## config.mk

```make
export PLATFORM = ihp-sg13g2
export DESIGN_NAME = pipe_skid_reg
export DESIGN_NICKNAME = d
export VERILOG_FILES = /design/src/rtl/vliw_pipe_pkg.sv /design/src/rtl/pipe_data_reg.sv /design/src/rtl/pipe_skid_reg.sv
export SDC_FILE = /design/constraint.sdc
export NUM_CORES = 1
export LEC_CHECK = 0
export ABC_AREA = 1
export BUFFER_PORTS_ARGS = -buffer_cell sg13g2_buf_4
export CAP_MARGIN = 10
export CORE_MARGIN = 24
export CORE_UTILIZATION = 50
export CTS_BUF_LIST = sg13g2_buf_16
export DETAILED_ROUTE_END_ITERATION = 12
export PLACE_DENSITY = 0.74
export SYNTH_ARGS = -nofsm -noshare
export SYNTH_HDL_FRONTEND = slang
export SYNTH_HIERARCHICAL = 1
export SYNTH_SLANG_ARGS = --single-unit
```

## constraint.sdc

```tcl
create_clock -name clk -period 1.7 [get_ports clk]
set_input_delay 0.255 -clock clk [delete_from_list [all_inputs] [get_ports clk]]
set_output_delay 0.255 -clock clk [all_outputs]
set_load 0.005 [all_outputs]
```

## src/rtl/vliw_pipe_pkg.sv

```systemverilog
`default_nettype none
// ============================================================================
// Module      : vliw_pipe_pkg
// Description : Shared constants and state encoding for the pipeline skid
//               register stage and its storage sub-module.
// Revision    : 1.0 - initial release
// ============================================================================
package vliw_pipe_pkg;

    // Default payload width used when a parent does not override WIDTH.
    localparam int C_DEFAULT_WIDTH = 32;

    // Occupancy of the stage. 2'b11 is never entered by design; if it is
    // reached through an upset, the stage falls back to ST_EMPTY.
    typedef enum logic [1:0] {
        ST_EMPTY = 2'b00,
        ST_FULL  = 2'b01,
        ST_SKID  = 2'b10,
        ST_BAD   = 2'b11
    } pipe_state_e;

endpackage : vliw_pipe_pkg
`default_nettype wire

```

## src/rtl/pipe_data_reg.sv

```systemverilog
`default_nettype none
// ============================================================================
// Module      : pipe_data_reg
// Description : WIDTH-bit payload register with load enable and synchronous
//               flush-to-RESET_VAL. Updates on the falling clock edge.
// Ports       : clk    - clock (falling edge active)
//               reset  - synchronous active-low reset, loads RESET_VAL
//               flush  - synchronous flush, loads RESET_VAL
//               en     - load d when high
//               d      - data in
//               q      - registered data out
// Revision    : 1.0 - initial release
// ============================================================================
module pipe_data_reg
    import vliw_pipe_pkg::*;
#(
    parameter int               WIDTH     = C_DEFAULT_WIDTH,
    parameter logic [WIDTH-1:0] RESET_VAL = '0
) (
    input  logic             clk,
    input  logic             reset,
    input  logic             flush,
    input  logic             en,
    input  logic [WIDTH-1:0] d,
    output logic [WIDTH-1:0] q
);

    logic [WIDTH-1:0] r_data_q;
    logic [WIDTH-1:0] w_data_d;

    // Flush wins over a load on the same edge.
    always_comb begin
        w_data_d = r_data_q;
        if (flush) begin
            w_data_d = RESET_VAL;
        end else if (en) begin
            w_data_d = d;
        end
    end

    always_ff @(negedge clk) begin
        if (!reset) begin
            r_data_q <= RESET_VAL;
        end else begin
            r_data_q <= w_data_d;
        end
    end

    assign q = r_data_q;

endmodule : pipe_data_reg
`default_nettype wire

```

## src/rtl/pipe_skid_reg.sv

```systemverilog
`default_nettype none
// ============================================================================
// Module      : pipe_skid_reg
// Description : Valid/ready pipeline stage with a skid buffer. in_ready is a
//               registered decode of the occupancy state so there is no
//               combinational path from out_ready to in_ready. A stall counter
//               tracks cycles where the stage presents data that is refused.
//               All state updates on the falling clock edge.
// Ports       : clk       - clock (falling edge active)
//               reset     - synchronous active-low reset (priority over flush)
//               flush     - synchronous flush, empties the stage
//               in_valid  - upstream payload valid
//               in_ready  - stage can accept a payload this cycle
//               in_data   - upstream payload
//               out_valid - stage presents a valid payload
//               out_ready - downstream accepts the payload this cycle
//               out_data  - payload to downstream (main register)
//               stall_cnt - saturating count of out_valid & !out_ready edges
// Revision    : 1.0 - initial release
// ============================================================================
module pipe_skid_reg
    import vliw_pipe_pkg::*;
#(
    parameter int               WIDTH     = C_DEFAULT_WIDTH,
    parameter logic [WIDTH-1:0] RESET_VAL = '0,
    parameter int               CNT_W     = 16
) (
    input  logic             clk,
    input  logic             reset,
    input  logic             flush,
    input  logic             in_valid,
    output logic             in_ready,
    input  logic [WIDTH-1:0] in_data,
    output logic             out_valid,
    input  logic             out_ready,
    output logic [WIDTH-1:0] out_data,
    output logic [CNT_W-1:0] stall_cnt
);

    localparam logic [CNT_W-1:0] C_CNT_ONE = {{(CNT_W-1){1'b0}}, 1'b1};

    pipe_state_e      r_state_q;
    pipe_state_e      w_state_d;
    logic             r_in_ready_q;
    logic             r_out_valid_q;
    logic [CNT_W-1:0] r_stall_q;
    logic [CNT_W-1:0] w_stall_d;

    logic             w_main_en;
    logic             w_main_from_skid;
    logic             w_skid_en;
    logic [WIDTH-1:0] w_main_din;
    logic [WIDTH-1:0] w_main_q;
    logic [WIDTH-1:0] w_skid_q;

    // ------------------------------------------------------------------
    // Next-state and register-enable decode
    // ------------------------------------------------------------------
    always_comb begin
        w_state_d        = r_state_q;
        w_main_en        = 1'b0;
        w_main_from_skid = 1'b0;
        w_skid_en        = 1'b0;

        case (r_state_q)
            ST_EMPTY: begin
                if (in_valid) begin
                    w_main_en = 1'b1;
                    w_state_d = ST_FULL;
                end
            end
            ST_FULL: begin
                if (in_valid && out_ready) begin
                    w_main_en = 1'b1;
                end else if (in_valid && !out_ready) begin
                    // Downstream refused while upstream pushed: park the
                    // new entry so in_ready could stay a pure state decode.
                    w_skid_en = 1'b1;
                    w_state_d = ST_SKID;
                end else if (!in_valid && out_ready) begin
                    w_state_d = ST_EMPTY;
                end
            end
            ST_SKID: begin
                // in_ready is low here, so in_data is ignored.
                if (out_ready) begin
                    w_main_en        = 1'b1;
                    w_main_from_skid = 1'b1;
                    w_state_d        = ST_FULL;
                end
            end
            default: begin
                w_state_d = ST_EMPTY;
            end
        endcase

        // Flush overrides every transition; the data registers handle
        // their own flush load.
        if (flush) begin
            w_state_d = ST_EMPTY;
        end
    end

    // ------------------------------------------------------------------
    // Stall counter: counts refused presentations, saturates, holds on flush
    // ------------------------------------------------------------------
    always_comb begin
        w_stall_d = r_stall_q;
        if (!flush && r_out_valid_q && !out_ready && (r_stall_q != '1)) begin
            w_stall_d = r_stall_q + C_CNT_ONE;
        end
    end

    // ------------------------------------------------------------------
    // State and registered handshake outputs. The outputs are decoded from
    // the next state so they always match the state register.
    // ------------------------------------------------------------------
    always_ff @(negedge clk) begin
        if (!reset) begin
            r_state_q     <= ST_EMPTY;
            r_in_ready_q  <= 1'b1;
            r_out_valid_q <= 1'b0;
            r_stall_q     <= '0;
        end else begin
            r_state_q     <= w_state_d;
            r_in_ready_q  <= (w_state_d == ST_EMPTY) || (w_state_d == ST_FULL);
            r_out_valid_q <= (w_state_d == ST_FULL)  || (w_state_d == ST_SKID);
            r_stall_q     <= w_stall_d;
        end
    end

    // ------------------------------------------------------------------
    // Payload storage
    // ------------------------------------------------------------------
    assign w_main_din = w_main_from_skid ? w_skid_q : in_data;

    pipe_data_reg #(
        .WIDTH     (WIDTH),
        .RESET_VAL (RESET_VAL)
    ) u_main_reg (
        .clk   (clk),
        .reset (reset),
        .flush (flush),
        .en    (w_main_en),
        .d     (w_main_din),
        .q     (w_main_q)
    );

    pipe_data_reg #(
        .WIDTH     (WIDTH),
        .RESET_VAL (RESET_VAL)
    ) u_skid_reg (
        .clk   (clk),
        .reset (reset),
        .flush (flush),
        .en    (w_skid_en),
        .d     (in_data),
        .q     (w_skid_q)
    );

    assign in_ready  = r_in_ready_q;
    assign out_valid = r_out_valid_q;
    assign out_data  = w_main_q;
    assign stall_cnt = r_stall_q;

endmodule : pipe_skid_reg
`default_nettype wire

```

## ihp-sg13g2_excerpts/config.mk

```make
# Some lines of ihp-sg13g2/config.mk
# The design's config.mk overrides what is set with ?=.
export DONT_USE_CELLS += \
sg13g2_lgcp_1 \
sg13g2_sighold \
sg13g2_slgcp_1 \
sg13g2_dfrbp_2
export IO_PLACER_V ?= Metal2
export IO_PLACER_H ?= Metal3
export CORE_MARGIN ?= 17.5
export PLACE_DENSITY ?= 0.65
export MIN_ROUTING_LAYER    ?= Metal2
export MAX_ROUTING_LAYER    ?= Metal5
```

## ihp-sg13g2_excerpts/tech.lef

```lef
# Some lines of ihp-sg13g2/lef/sg13g2_tech.lef
LAYER Metal2
  TYPE ROUTING ;
  DIRECTION VERTICAL ;
  PITCH 0.48 ;
  WIDTH 0.20 ;
END Metal2
LAYER Metal3
  TYPE ROUTING ;
  DIRECTION HORIZONTAL ;
  PITCH 0.42 ;
  WIDTH 0.20 ;
END Metal3
LAYER Metal4
  TYPE ROUTING ;
  DIRECTION VERTICAL ;
  PITCH 0.48 ;
  WIDTH 0.20 ;
END Metal4
LAYER Metal5
  TYPE ROUTING ;
  DIRECTION HORIZONTAL ;
  PITCH 0.42 ;
  WIDTH 0.20 ;
END Metal5
# Some lines of ihp-sg13g2/lef/sg13g2_stdcell.lef
SITE CoreSite
  CLASS CORE ;
  SIZE 0.48 BY 3.78 ;
END CoreSite
```

## ihp-sg13g2_excerpts/setRC.tcl

```tcl
# Some lines of ihp-sg13g2/setRC.tcl
# kohm/um and pF/um, for estimates until the routed wires are extracted.
set_layer_rc -layer Metal2 -resistance 2.53519E-03 -capacitance 1.69121E-04
set_layer_rc -layer Metal3 -resistance 1.54329E-03 -capacitance 1.82832E-04
set_layer_rc -layer Metal4 -resistance 6.31424E-04 -capacitance 1.66454E-04
set_layer_rc -layer Metal5 -resistance 6.84051E-04 -capacitance 8.57431E-05
set_wire_rc -signal -resistance 2.07259E-03 -capacitance 1.73072E-04
set_wire_rc -clock -resistance 2.48603E-03 -capacitance 1.44812E-04
```

## ihp-sg13g2_excerpts/cells.lib

```liberty
/* An excerpt, not the whole library; the values are those that the flow read. It holds, for a
   selection of cell families, the type with the most instances after synthesis (run 1). The tables
   are samples, cut to their first index points. Other cells, attributes and tables are omitted. */
/* ihp-sg13g2/lib/sg13g2_stdcell_typ_1p20V_25C.lib */
library (sg13g2_stdcell_typ_1p20V_25C) {
  delay_model : table_lookup;
  capacitive_load_unit (1,pf);
  leakage_power_unit : "1pW";
  time_unit : "1ns";
  voltage_unit : "1V";
  input_threshold_pct_fall : 50;
  input_threshold_pct_rise : 50;
  nom_temperature : 25;
  nom_voltage : 1.2;
  output_threshold_pct_fall : 50;
  output_threshold_pct_rise : 50;
  slew_lower_threshold_pct_fall : 20;
  slew_lower_threshold_pct_rise : 20;
  slew_upper_threshold_pct_fall : 80;
  slew_upper_threshold_pct_rise : 80;
  operating_conditions (sg13g2_stdcell_typ_1p20V_25C) {
    process : 1;
    temperature : 25;
    voltage : 1.2;
  }
  power_lut_template (passive_POWER_7x1ds1) {
    variable_1 : input_transition_time;
  }
  cell (sg13g2_a21oi_2) {
    area : 14.5152;
    cell_leakage_power : 228.946;
    pin (Y) {
      direction : "output";
      function : "!((A1*A2)+B1)";
      max_capacitance : 0.6;
    }
    pin (A1) {
      direction : "input";
      capacitance : 0.00581304;
      rise_capacitance : 0.00575811;
      fall_capacitance : 0.00586796;
    }
    pin (A2) {
      direction : "input";
      capacitance : 0.00608028;
      rise_capacitance : 0.00617136;
      fall_capacitance : 0.0059892;
    }
    pin (B1) {
      direction : "input";
      capacitance : 0.00564011;
      rise_capacitance : 0.00578165;
      fall_capacitance : 0.00549856;
    }
  }
  cell (sg13g2_dfrbpq_1) {
    area : 48.9888;
    cell_leakage_power : 510.516;
    pin (Q) {
      direction : "output";
      function : "IQ";
      max_capacitance : 0.3;
    }
    pin (CLK) {
      direction : "input";
      capacitance : 0.00276968;
      rise_capacitance : 0.00296935;
      fall_capacitance : 0.00253673;
      internal_power () {
        rise_power (passive_POWER_7x1ds1) {
          index_1 ("0.0186, 0.0966");
          values ( \
            "0.0110468, 0.0106605" \
          );
        }
      }
    }
    pin (D) {
      direction : "input";
      capacitance : 0.00141962;
      rise_capacitance : 0.00140953;
      fall_capacitance : 0.00142972;
    }
    pin (RESET_B) {
      direction : "input";
      capacitance : 0.00508666;
      rise_capacitance : 0.00509659;
      fall_capacitance : 0.00507838;
    }
    ff (IQ,IQN) {
      clear : "RESET_B'";
      clocked_on : "CLK";
      next_state : "D";
    }
  }
  cell (sg13g2_mux2_1) {
    area : 18.144;
    cell_leakage_power : 246.339;
    pin (X) {
      direction : "output";
      function : "(!S*A0)+(S*A1)";
      max_capacitance : 0.3;
    }
    pin (A0) {
      direction : "input";
      capacitance : 0.00278055;
      rise_capacitance : 0.00282301;
      fall_capacitance : 0.00273808;
    }
    pin (A1) {
      direction : "input";
      capacitance : 0.00288461;
      rise_capacitance : 0.0029269;
      fall_capacitance : 0.00284232;
    }
    pin (S) {
      direction : "input";
      capacitance : 0.00505031;
      rise_capacitance : 0.00509659;
      fall_capacitance : 0.00500403;
    }
  }
  cell (sg13g2_nand2_1) {
    area : 7.2576;
    cell_leakage_power : 81.2456;
    pin (Y) {
      direction : "output";
      function : "!(A*B)";
      max_capacitance : 0.3;
    }
    pin (A) {
      direction : "input";
      capacitance : 0.00288593;
      rise_capacitance : 0.00292764;
      fall_capacitance : 0.00284422;
    }
    pin (B) {
      direction : "input";
      capacitance : 0.00297812;
      rise_capacitance : 0.00309603;
      fall_capacitance : 0.0028602;
    }
  }
}
```

Cells and area after synthesis (run 1), for the excerpt's cell types
{"cell": "nand2_1", "n": 154, "total_area_um2": 1117.7}
{"cell": "dfrbpq_1", "n": 84, "total_area_um2": 4115.1}
{"cell": "a21oi_2", "n": 60, "total_area_um2": 870.9}
{"cell": "mux2_1", "n": 32, "total_area_um2": 580.6}
{"cell": "other types (23)", "n": 139, "total_area_um2": 1547.6}
{"cell": "total", "n": 469, "total_area_um2": 8231.9}

==> summary.md, run 1 <==
| Metric | Value |
|---|---|
| Status | finished with violations |
| Failing checks | fanout limit |
| N_diodes | 0 |
| Area after DPL | roughly 10000 um2 |
| Max-slew violation count | 0 |
| Final net count | 804 |
| Cells after synthesis | approximately 470 |
| Pre-Repair DR Iteration Count | 4 |
| Share of layout cells above drive strength 1 | a little under a third |
| Crit path kind | input pin to register |
| Grt ovf | 0 |
| Reg area | between 4000 and 5000 um2 |
| First-pass GRT wire length | about 25000 um |
| Clock skew | roughly 0.0084 ns |
| CP endpoint | u_main_reg/q[16]$_SDFFE_NP0P_ |
| Ys flop type | dfrbpq_1 |
| Max-fanout violation count | 1 |
| Worst vdd ir | 8.215 mV |
| Overall Power | about 0.0056 W |
| Max Root-Sink Buffers | 2 |
| Leakage power total | 365.2 nW |
| CP max FO | 7 |
| Max-Cap Viols | 0 |
| Buffers on Ports | between 80 and 90 |
| Num Clock Sinks | 84 |
| Worst-Skew Late Latency | about 0.24 ns |
| H-tree Lvls | 4 |
| Die extent in y | 176.3 um |
| Final hold vios | 0 |
| Die area | 31090 um2 |
| Initial core utilization | approximately half |
| RSZ-0062 raised after global routing | yes |
| Largest net degree at the start of global routing | 17 |
| # setup viols final | 0 |
| Cts bufs inserted | 17 |
| Max_slew headroom | between 90% and 100% |
| Routability congestion estimate | between 0.5 and 0.6 |
| Die Wd | approximately 180 um |
| CTS tree | done |
| WL/cell | ~20 um |
| Max incr delay on CP | 0.11 ns |
| Num rows | 33 |
| Core ar. | approximately 16000 um2 |
| Avg Synthesized Cell Area | about 18 um2 |
| Footprint of the multi-input gates | 3415 um2 |
| Hold Path Depth | 2 |
| Slowest CP cell | buf_4 |
| Via/cell ratio | about 4.8 |
| Slew at the pin closest to its max-slew limit | ~0.24 ns |
| Total track usage | 6.905% |
| Final Util | roughly 74% |
| Post-cts hold buffer count | 0 |
| Unique masters post-synth | 27 |
| # fillers | between 600 and 700 |
| Clk slew on worst S/H paths | approximately 0.020 ns |
| R2R Setup Slk | between 0.2 and 0.25 ns |
| Antenna violations before repair | 0 |
| Sequential area share after synthesis | around 50% |
| Worst-path cell chain | buf_8 -> nor2b_2 -> o21ai_1 -> buf_2 -> buf_8 -> inv_8 -> buf_4 -> nand2_1 -> a21oi_2 |
| Post-Route WL | 15640 um |
| Well Taps | 0 |
| Area Growth Syn to Fin | 43.11% |
| Worst R2R Path Depth | 10 |
| Hold Crit Class | register to register |
| Layout Cell Area excl Fill | around 12000 um2 |
| Detail Route Antenna Nets | 0 |
| DR DRC count | 0 |
| Hpwl dp | between 10000 and 15000 um |
| Most frequent CP cell | buf_8 |
| RR Endpoint | stall_cnt[8]$_SDFFE_NN0P_ |
| Setup tns final | 0 ns |
| Worst Path Required | approximately 0.97 ns |
| Power Dens Cells | approximately 480 nW/um2 |
| Reg-to-reg startpoint | stall_cnt[0]$_SDFFE_NN0P_ |
| Via count | between 3000 and 4000 |
| Crit path from | out_ready |
| Crit start category | input pin |
| Yosys warns | 5 |
| Crit. End Element | register |
| Synthesized flop and latch total | 84 |
| Worst Path Arrival | 0.95 ns |
| Vias in the first global route | 3988 |
| Mapped cell area | about 8200 um2 |
| # IOs | 87 |
| Initial DRC count | ~160 |
| CTS root buffer | buf_16 |
[cell families (layout without fill, tap and decap cells)]
logic type	Yosys count	after routing	synth area share (%)
compound gates	81	81	12.96
xor+xnor	5	5	0.8816
buf+inv	54	281	9.103
flops	84	84	49.99
mux	32	32	7.053
other cells	3	84	0.2645
simple gates	210	210	19.75
[metal layers]
metal | up-vias | wire length [um] | global-route usage (%)
Metal1 | 2120 | - | -
Metal2 | 1576 | 8972 | 18.20
Metal3 | 41 | 6497 | 10.31
Metal4 | 0 | 170 | 0
Metal5 | - | 0 | 0
[Yosys cell counts (2+ instances only)]
master	number	area share, %
a21oi_1	17	1.9
a21oi_2	60	11
buf_1	4	0.35
buf_4	2	0.35
buf_8	22	6.3
dfrbpq_1	84	50
inv_1	22	1.5
inv_8	2	0.44
mux2_1	32	7.1
nand2_1	154	14
nand2_2	2	0.26
nand2b_1	4	0.44
nand3_1	12	1.3
nand4_1	4	0.53
nor2_1	15	1.3
nor2_2	3	0.40
nor2b_1	5	0.55
nor3_1	9	0.99
o21ai_1	2	0.22
tiehi	3	0.26
xnor2_1	5	0.88
[what timing repair did]
| item | CTS | global route |
|---|---|---|
| pin swaps | 1 | 4 |
| setup endpoints to repair | 25 | 22 |
| setup buffers | 1 | 4 |
| gates resized for setup | 7 | 21 |
[how the worst min path moves through the flow]
stage               slack (ns)                             to                          start
finish                    0.30  u_skid_reg/q[10]$_SDFFE_NP0P_  u_skid_reg/q[10]$_SDFFE_NP0P_
global route              0.31  u_skid_reg/q[17]$_SDFFE_NP0P_  u_skid_reg/q[17]$_SDFFE_NP0P_
CTS                       0.30  u_skid_reg/q[10]$_SDFFE_NP0P_  u_skid_reg/q[10]$_SDFFE_NP0P_
detailed placement        0.29  u_skid_reg/q[20]$_SDFFE_NP0P_  u_skid_reg/q[20]$_SDFFE_NP0P_
global placement          0.28   u_skid_reg/q[4]$_SDFFE_NP0P_   u_skid_reg/q[4]$_SDFFE_NP0P_
floorplan                 0.27   u_skid_reg/q[4]$_SDFFE_NP0P_   u_skid_reg/q[4]$_SDFFE_NP0P_
[registers in the layout, indices dropped and copies added (netlist names)]
name          count
u_main_reg/q     32
u_skid_reg/q     32
stall_cnt        16
r_state_q         2
in_ready          1
out_valid         1
[layout by cell type, fill, tap and decap left out]
| cell | n |
|---|---|
| xnor2_1 | 5 |
| a22oi_1 | 1 |
| nor2_1 | 12 |
| inv_1 | 114 |
| buf_16 | 19 |
| a21oi_1 | 17 |
| a21oi_2 | 60 |
| o21ai_1 | 2 |
| nand2_1 | 143 |
| inv_8 | 2 |
| buf_8 | 19 |
| buf_4 | 98 |
| buf_2 | 7 |
| mux2_1 | 32 |
| buf_1 | 20 |
| nor2b_2 | 2 |
| nor2b_1 | 4 |
| a21o_1 | 1 |
| inv_2 | 1 |
| nor2_2 | 6 |
| dfrbpq_1 | 70 |
| nand4_1 | 4 |
| nor3_1 | 7 |
| inv_4 | 1 |
| tiehi | 84 |
| nand2_2 | 13 |
| nor3_2 | 3 |
| dfrbpq_2 | 14 |
| nand2b_1 | 4 |
| nand3_1 | 12 |
[worst max-delay path, delay by kind of cell]
family / cells / cell delay, ns
compound gates: 2 / 0.14
buf+inv: 5 / 0.40
simple gates: 2 / 0.16
[power by group]
part	internal, W	switching [W]
combinational	0.000161	0.000144
sequential	0.00272	0.0000130
clock	0.00162	0.000941
total	0.00450	0.00110
[cell type report]
class                      instances  share of cell area, %
timing repair buffer             146                  18.42
multi-input combinational        328                  28.99
tie                               84                  5.175
sequential                        84                  35.15
clock buffer                      17                  6.546
inverter                          22                  1.294
clock inverter                    96                  4.436
[stage by stage]
step / worst slack (ns) / hold slack [ns] / cells
after floorplan: -0.1173 / 0.2729 / 550
after global placement: -0.2782 / 0.2840 / 663
after detailed placement: -0.3144 / 0.2888 / 663
after CTS: 0.001005 / 0.2986 / 774
after global routing: -0.002354 / 0.3094 / 777
final: 0.01717 / 0.2980 / 777
Power figures use the tool's default switching activity.
==> inputs of run 2 (changes only) <==
Settings changed: CORE_MARGIN 24 to default.
==> run 2 against run 1 <==
Net effect:
- the flow still finishes with violations (fanout limit)
- final cell count up 0.77%
- global-route usage grew 1.5 points
- non-clock buffer count grew 6
- via count is 3.5% higher
- clock power barely moved
- worst setup slack gained 0.015 ns
- sequential power about the same
- power increased by 0.59%
- die area shrank 14%
- clock skew is 0.0051 ns higher
- critical endpoint is now stall_cnt[8]
- largest cell class unchanged
==> summary.md, run 2 (synthesized netlist as in run 1, its figures left out) <==
| Metric | Value |
|---|---|
| Power Dens Cells | between 400 and 500 nW/um2 |
| CP max FO | 6 |
| Hold Crit Class | register to register |
| # setup viols final | 0 |
| Worst-Skew Late Latency | 0.25 ns |
| Area Growth Syn to Fin | 44.52% |
| Status | finished with violations |
| Detail Route Antenna Nets | 0 |
| CTS root buffer | buf_16 |
| Max-slew violation count | 0 |
| Core ar. | ~16000 um2 |
| Buffers on Ports | between 80 and 90 |
| Area after DPL | between 10000 and 15000 um2 |
| WHS | 0.2969 ns |
| Post-Route WL | 15690 um |
| Delay-heaviest family, CP | flip-flops |
| Well Taps | 0 |
| Via count | 3868 |
| Most frequent cells in the layout | 150 x nand2_1, 113 x inv_1, 96 x buf_4 |
| Via/cell ratio | 4.940 |
| Die extent in y | about 160 um |
| Max Root-Sink Buffers | 2 |
| CP Buf/Inv Count | 1 |
| Leakage power total | roughly 350 nW |
| Total track usage | 8.396% |
| Die area | approximately 27000 um2 |
| Max-Cap Viols | 0 |
| Antenna violations before repair | 0 |
| # IOs | 87 |
| N_diodes | 0 |
| Num Clock Sinks | 84 |
| Crit start category | register |
| Initial core utilization | roughly half |
| Metal4 Routed Length | 258 um |
| DR DRC count | 0 |
| Slowest CP cell | dfrbpq_2 |
| Max_slew headroom | roughly 91% |
| Worst-path cell chain | buf_4 |
| Die Wd | between 150 and 200 um |
| Initial DRC count | approximately 180 |
| Most common cell after layout, fill and taps aside | nand2_1 |
| H-tree Lvls | 4 |
| Slew at the pin closest to its max-slew limit | between 0.2 and 0.25 ns |
| Largest net degree at the start of global routing | 17 |
| Num rows | 33 |
| First-pass GRT wire length | between 20000 and 30000 um |
| Share of layout cells above drive strength 1 | roughly a third |
| Worst Path Required | around 1.4 ns |
| Cts bufs inserted | 17 |
| Max incr delay on CP | ~0.22 ns |
| Overall Power | about 0.0056 W |
| Pre-Repair DR Iteration Count | 4 |
| Max-fanout violation count | 1 |
| Clock skew | 0.01349 ns |
| Routability congestion estimate | 0.5074 |
| Worst Path Arrival | between 1 and 1.5 ns |
| Worst vdd ir | about 29 mV |
| CTS tree | done |
| # fillers | 683 |
| Crit path kind | register to primary output |
| Final hold vios | 0 |
| Clk slew on worst S/H paths | approximately 0.030 ns |
| WL/cell | approximately 20 um |
| Metal3 wire length | between 6000 and 7000 um |
| Post-cts hold buffer count | 0 |
| Grt ovf | 0 |
| Routed length on Metal2 | roughly 9000 um |
| Crit. End Element | primary output |
| Failing checks | fanout limit |
| Final net count | 810 |
| Hpwl dp | ~12000 um |
| Layout Cell Area excl Fill | roughly 12000 um2 |
| Vias in the first global route | ~4200 |
## run 2: final cells by class
class / count / area (um2) / area share (%)
clock buffer: 17 / 771.1 / 6.482
clock inverter: 96 / 522.5 / 4.392
inverter: 22 / 154.2 / 1.296
multi-input combinational: 328 / 3398 / 28.56
sequential: 84 / 4146 / 34.85
tie: 84 / 609.6 / 5.124
timing repair buffer: 152 / 2295 / 19.29
## run 2: power breakdown
group | total [W] | internal [W] | switching (W)
Combinational | 0.000315 | 0.000169 | 0.000145
Clock | 0.00258 | 0.00162 | 0.000963
Sequential | 0.00273 | 0.00272 | 0.0000134
## run 2: worst paths after layout
path | start | endpoint | slack (ns) | depth (start not counted)
min | u_skid_reg/q[5]$_SDFFE_NP0P_ | u_skid_reg/q[5]$_SDFFE_NP0P_ | 0.30 | 2
max reg2reg | stall_cnt[1]$_SDFFE_NN0P_ | stall_cnt[3]$_SDFFE_NN0P_ | 0.18 | 11
max | stall_cnt[8]$_SDFFE_NN0P_ | stall_cnt[8] | 0.03 | 1
min reg2reg | u_skid_reg/q[5]$_SDFFE_NP0P_ | u_skid_reg/q[5]$_SDFFE_NP0P_ | 0.30 | 2
## run 2: repair_timing
item,CTS,global route
pin swaps,0,3
gates resized for setup,6,20
endpoints found under the hold margin,0,0
setup endpoints to repair,6,29
setup buffers,0,4
## run 2: worst register-to-register path, stage by stage (launching register included)
cell	delay, ns
dfrbpq_1	0.20
nand3_1	0.22
nor3_2	0.14
nand4_1	0.13
nor3_1	0.12
nand4_1	0.12
buf_2	0.11
buf_1	0.14
nand2_1	0.07
inv_2	0.04
nor2_1	0.07
nor2_1	0.04
## run 2: through the flow
step | setup WS (ns) | instances | util, % | setup TNS, ns
global route | -0.03226 | 783 | 74.70 | -0.07426
floorplan | -0.1173 | 550 | - | -4.865
finish | 0.03201 | 783 | 74.70 | 0
detailed placement | -0.2061 | 669 | 66.06 | -14.49
CTS | 0.0005534 | 779 | 74.15 | 0
global placement | -0.1739 | 669 | 66.06 | -12.16
## run 2: per-layer routing
metal   up-vias  share of wire, %  track usage [%]
Metal1     2126                 -                -
Metal4        0               1.6          0.06869
Metal2     1693                57            22.14
Metal3       49                41            12.46
Metal5        -                 0                0
==> inputs of run 3 (changes only) <==
Settings changed: ABC_AREA 1 to default, CORE_MARGIN from default to 20, PLACE_DENSITY 0.74 to 0.76.
Clock period 1.7 ns to 1.3 ns, I/O delays scaled along.
==> run 3 against run 2 <==
Net effect:
- the flow finishes with violations (fanout limit, setup timing)
- power rose by 36%
- synthesized cell count fell by 4.7%
- clock power rose by 33%
- die area grew 10%
- non-clock buffer count rose by 90
- core utilization rose by 8.9 points
- sequential cell count unchanged
==> summary.md, run 3 <==
| Metric | Value |
|---|---|
| Power Dens Cells | between 500 and 600 nW/um2 |
| Largest net degree at the start of global routing | 17 |
| Final net count | 877 |
| Final worst setup slack | -0.1424 ns |
| Max Root-Sink Buffers | 2 |
| Detail Route Antenna Nets | 0 |
| Crit start category | input pin |
| Slew at the pin closest to its max-slew limit | approximately 0.22 ns |
| WHS | about 0.31 ns |
| Slowest CP cell | o21ai_1 |
| Setup tns final | -10.93 ns |
| First-pass GRT wire length | roughly 30000 um |
| Avg Synthesized Cell Area | 19.28 um2 |
| Max_slew headroom | between 90 and 100% |
| Well Taps | 0 |
| Status | finished with violations |
| H-tree Lvls | 4 |
| Die extent in y | 171.3 um |
| N_diodes | 0 |
| Worst-path cell chain | buf_16 -> nand2b_2 -> o21ai_1 -> buf_8 -> buf_16 -> buf_16 -> nand2b_1 -> a21oi_2 |
| Initial core utilization | around half |
| Synthesized flop and latch total | 84 |
| Sequential area share after synthesis | 47.74% |
| Post-Route WL | ~21000 um |
| # setup viols final | ~130 |
| Ys flop type | dfrbpq_1 |
| Synth top area share | between 40% and 50% |
| Max-slew violation count | 0 |
| WL/cell | ~25 um |
| Die area | around 30000 um2 |
| Via/cell ratio | slightly above 5 |
| Max-Cap Viols | 0 |
| Worst Path Required | slightly below 0.8 ns |
| Worst-Skew Late Latency | approximately 0.25 ns |
| Via count | 4361 |
| Post-cts hold buffer count | 0 |
| DR DRC count | 0 |
| Antenna violations before repair | 0 |
| Most frequent cells in the layout | 105 x inv_1, 91 x buf_1, 84 x tiehi |
| Vias in the first global route | approximately 4400 |
| Initial DRC count | 300 |
| Clk slew on worst S/H paths | around 0.030 ns |
| Leakage power total | 346.2 nW |
| # fillers | approximately 540 |
| Final std cells w/o fill | 850 |
| Hpwl dp | 12690 um |
| Cells after synthesis | between 400 and 500 |
| Die Wd | approximately 170 um |
| Grt ovf | 0 |
| Core ar. | 16840 um2 |
| Most frequent CP cell | buf_16 |
| Delay-heaviest family, CP | buffers and inverters |
| Buffers on Ports | 86 |
| Num Clock Sinks | 84 |
| Clock skew | 0.01351 ns |
| Num rows | 34 |
| Mapped cell area | between 8000 and 9000 um2 |
| Hold Crit Class | register to register |
| Max incr delay on CP | approximately 0.16 ns |
| # IOs | 87 |
| RSZ-0062 raised after global routing | yes |
| Worst Path Arrival | between 0.9 and 1 ns |
| Max-fanout violation count | 1 |
| Synth top cells by count | 84 x dfrbpq_1, 69 x nand2_1, 67 x nand2b_1 |
| Crit path kind | input pin to register |
| Pre-Repair DR Iteration Count | 4 |
| Placed cells | approximately 660 |
| Most frequent cell after synthesis | dfrbpq_1 |
| Yosys warns | 5 |
| Total track usage | about a tenth |
| CP max FO | 8 |
| Share of layout cells above drive strength 1 | 42.00% |
| Crit. End Element | register |
| Failing checks | fanout limit, setup timing |
| Routability congestion estimate | ~0.52 |
| Unique masters post-synth | 31 |
| CP Buf/Inv Count | 4 |
| Final Util | between 80% and 90% |
| Area Growth Syn to Fin | 63.42% |
| Final hold vios | 0 |
| Area leader, netlist | dfrbpq_1 |
| CTS root buffer | buf_16 |
| Most common cell after layout, fill and taps aside | inv_1 |
| CTS tree | done |
| Worst vdd ir | between 8 and 9 mV |
| Area contributors post-synth | dfrbpq_1 48%, a21oi_2 10%, mux2_1 7.8%, buf_16 7.4%, nand2b_1 7.1% |
| Cts bufs inserted | 17 |
run 3: worst register-to-register path, stage delays in order (launching register included):
cell      delay (ns)
dfrbpq_2        0.19
buf_1           0.13
and4_2          0.24
nand3_1         0.20
nor4_2          0.23
mux2_1          0.20
run 3: final cells by class:
cell class / count / area, um2 / share of cell area, %
repair buffers: 242 / 4101 / 29.11
clock buffers: 17 / 771.1 / 5.474
tie cells: 84 / 609.6 / 4.328
clock inverters: 96 / 522.5 / 3.709
flip-flops and latches: 84 / 4204 / 29.84
inverters: 9 / 48.99 / 0.3478
multi-input cells: 318 / 3830 / 27.19
run 3: per-stage QoR:
step	setup slack, ns	power, W	cell area, um2
after floorplan	-0.2910	0.004159	9304
after global placement	-0.4372	0.004298	10660
after detailed placement	-0.4867	0.004307	10660
after CTS	-0.1421	0.007553	13650
after global routing	-0.1824	0.007899	14090
final	-0.1424	0.007645	14090
run 3: cell families (layout without fill, tap and decap cells):
logic type | count (synthesis) | count (layout) | synth area share, %
compound gates | 83 | 83 | 12.61
xor+xnor | 1 | 1 | 0.1684
buf+inv | 42 | 364 | 11.45
flops | 84 | 84 | 47.74
mux | 37 | 37 | 7.788
other cells | 3 | 84 | 0.2526
simple gates | 197 | 197 | 20.00
run 3: path summary, 6_finish.rpt:
path              cells after the start  slack, ns                       endpoint                     startpoint
hold reg to reg                       2       0.31  u_skid_reg/q[25]$_SDFFE_NP0P_  u_skid_reg/q[25]$_SDFFE_NP0P_
setup / recovery                      8      -0.14   u_main_reg/q[9]$_SDFFE_NP0P_                       in_valid
hold / removal                        2       0.31  u_skid_reg/q[25]$_SDFFE_NP0P_  u_skid_reg/q[25]$_SDFFE_NP0P_
setup reg to reg                      5          0     stall_cnt[13]$_SDFFE_NN0P_      stall_cnt[1]$_SDFFE_NN0P_
run 3: per-layer routing:
| metal | part of all wire [%] | global-route usage, % | wire length, um |
|---|---|---|---|
| Metal2 | 61 | 27.67 | 12710 |
| Metal3 | 34 | 11.40 | 7023 |
| Metal4 | 5.2 | 0.2989 | 1093 |
| Metal5 | 0 | 0 | 0 |
run 3: timing repair:
action                     4_1_cts  5_1_grt
pin swaps                       60       16
setup buffers                   56       23
resized for setup              196       32
setup endpoints to repair      129      132
run 3: power by group:
part	internal (W)	total [W]	switching (W)
Sequential	0.00356	0.00358	0.0000211
Clock	0.00212	0.00344	0.00132
Combinational	0.000379	0.000624	0.000244
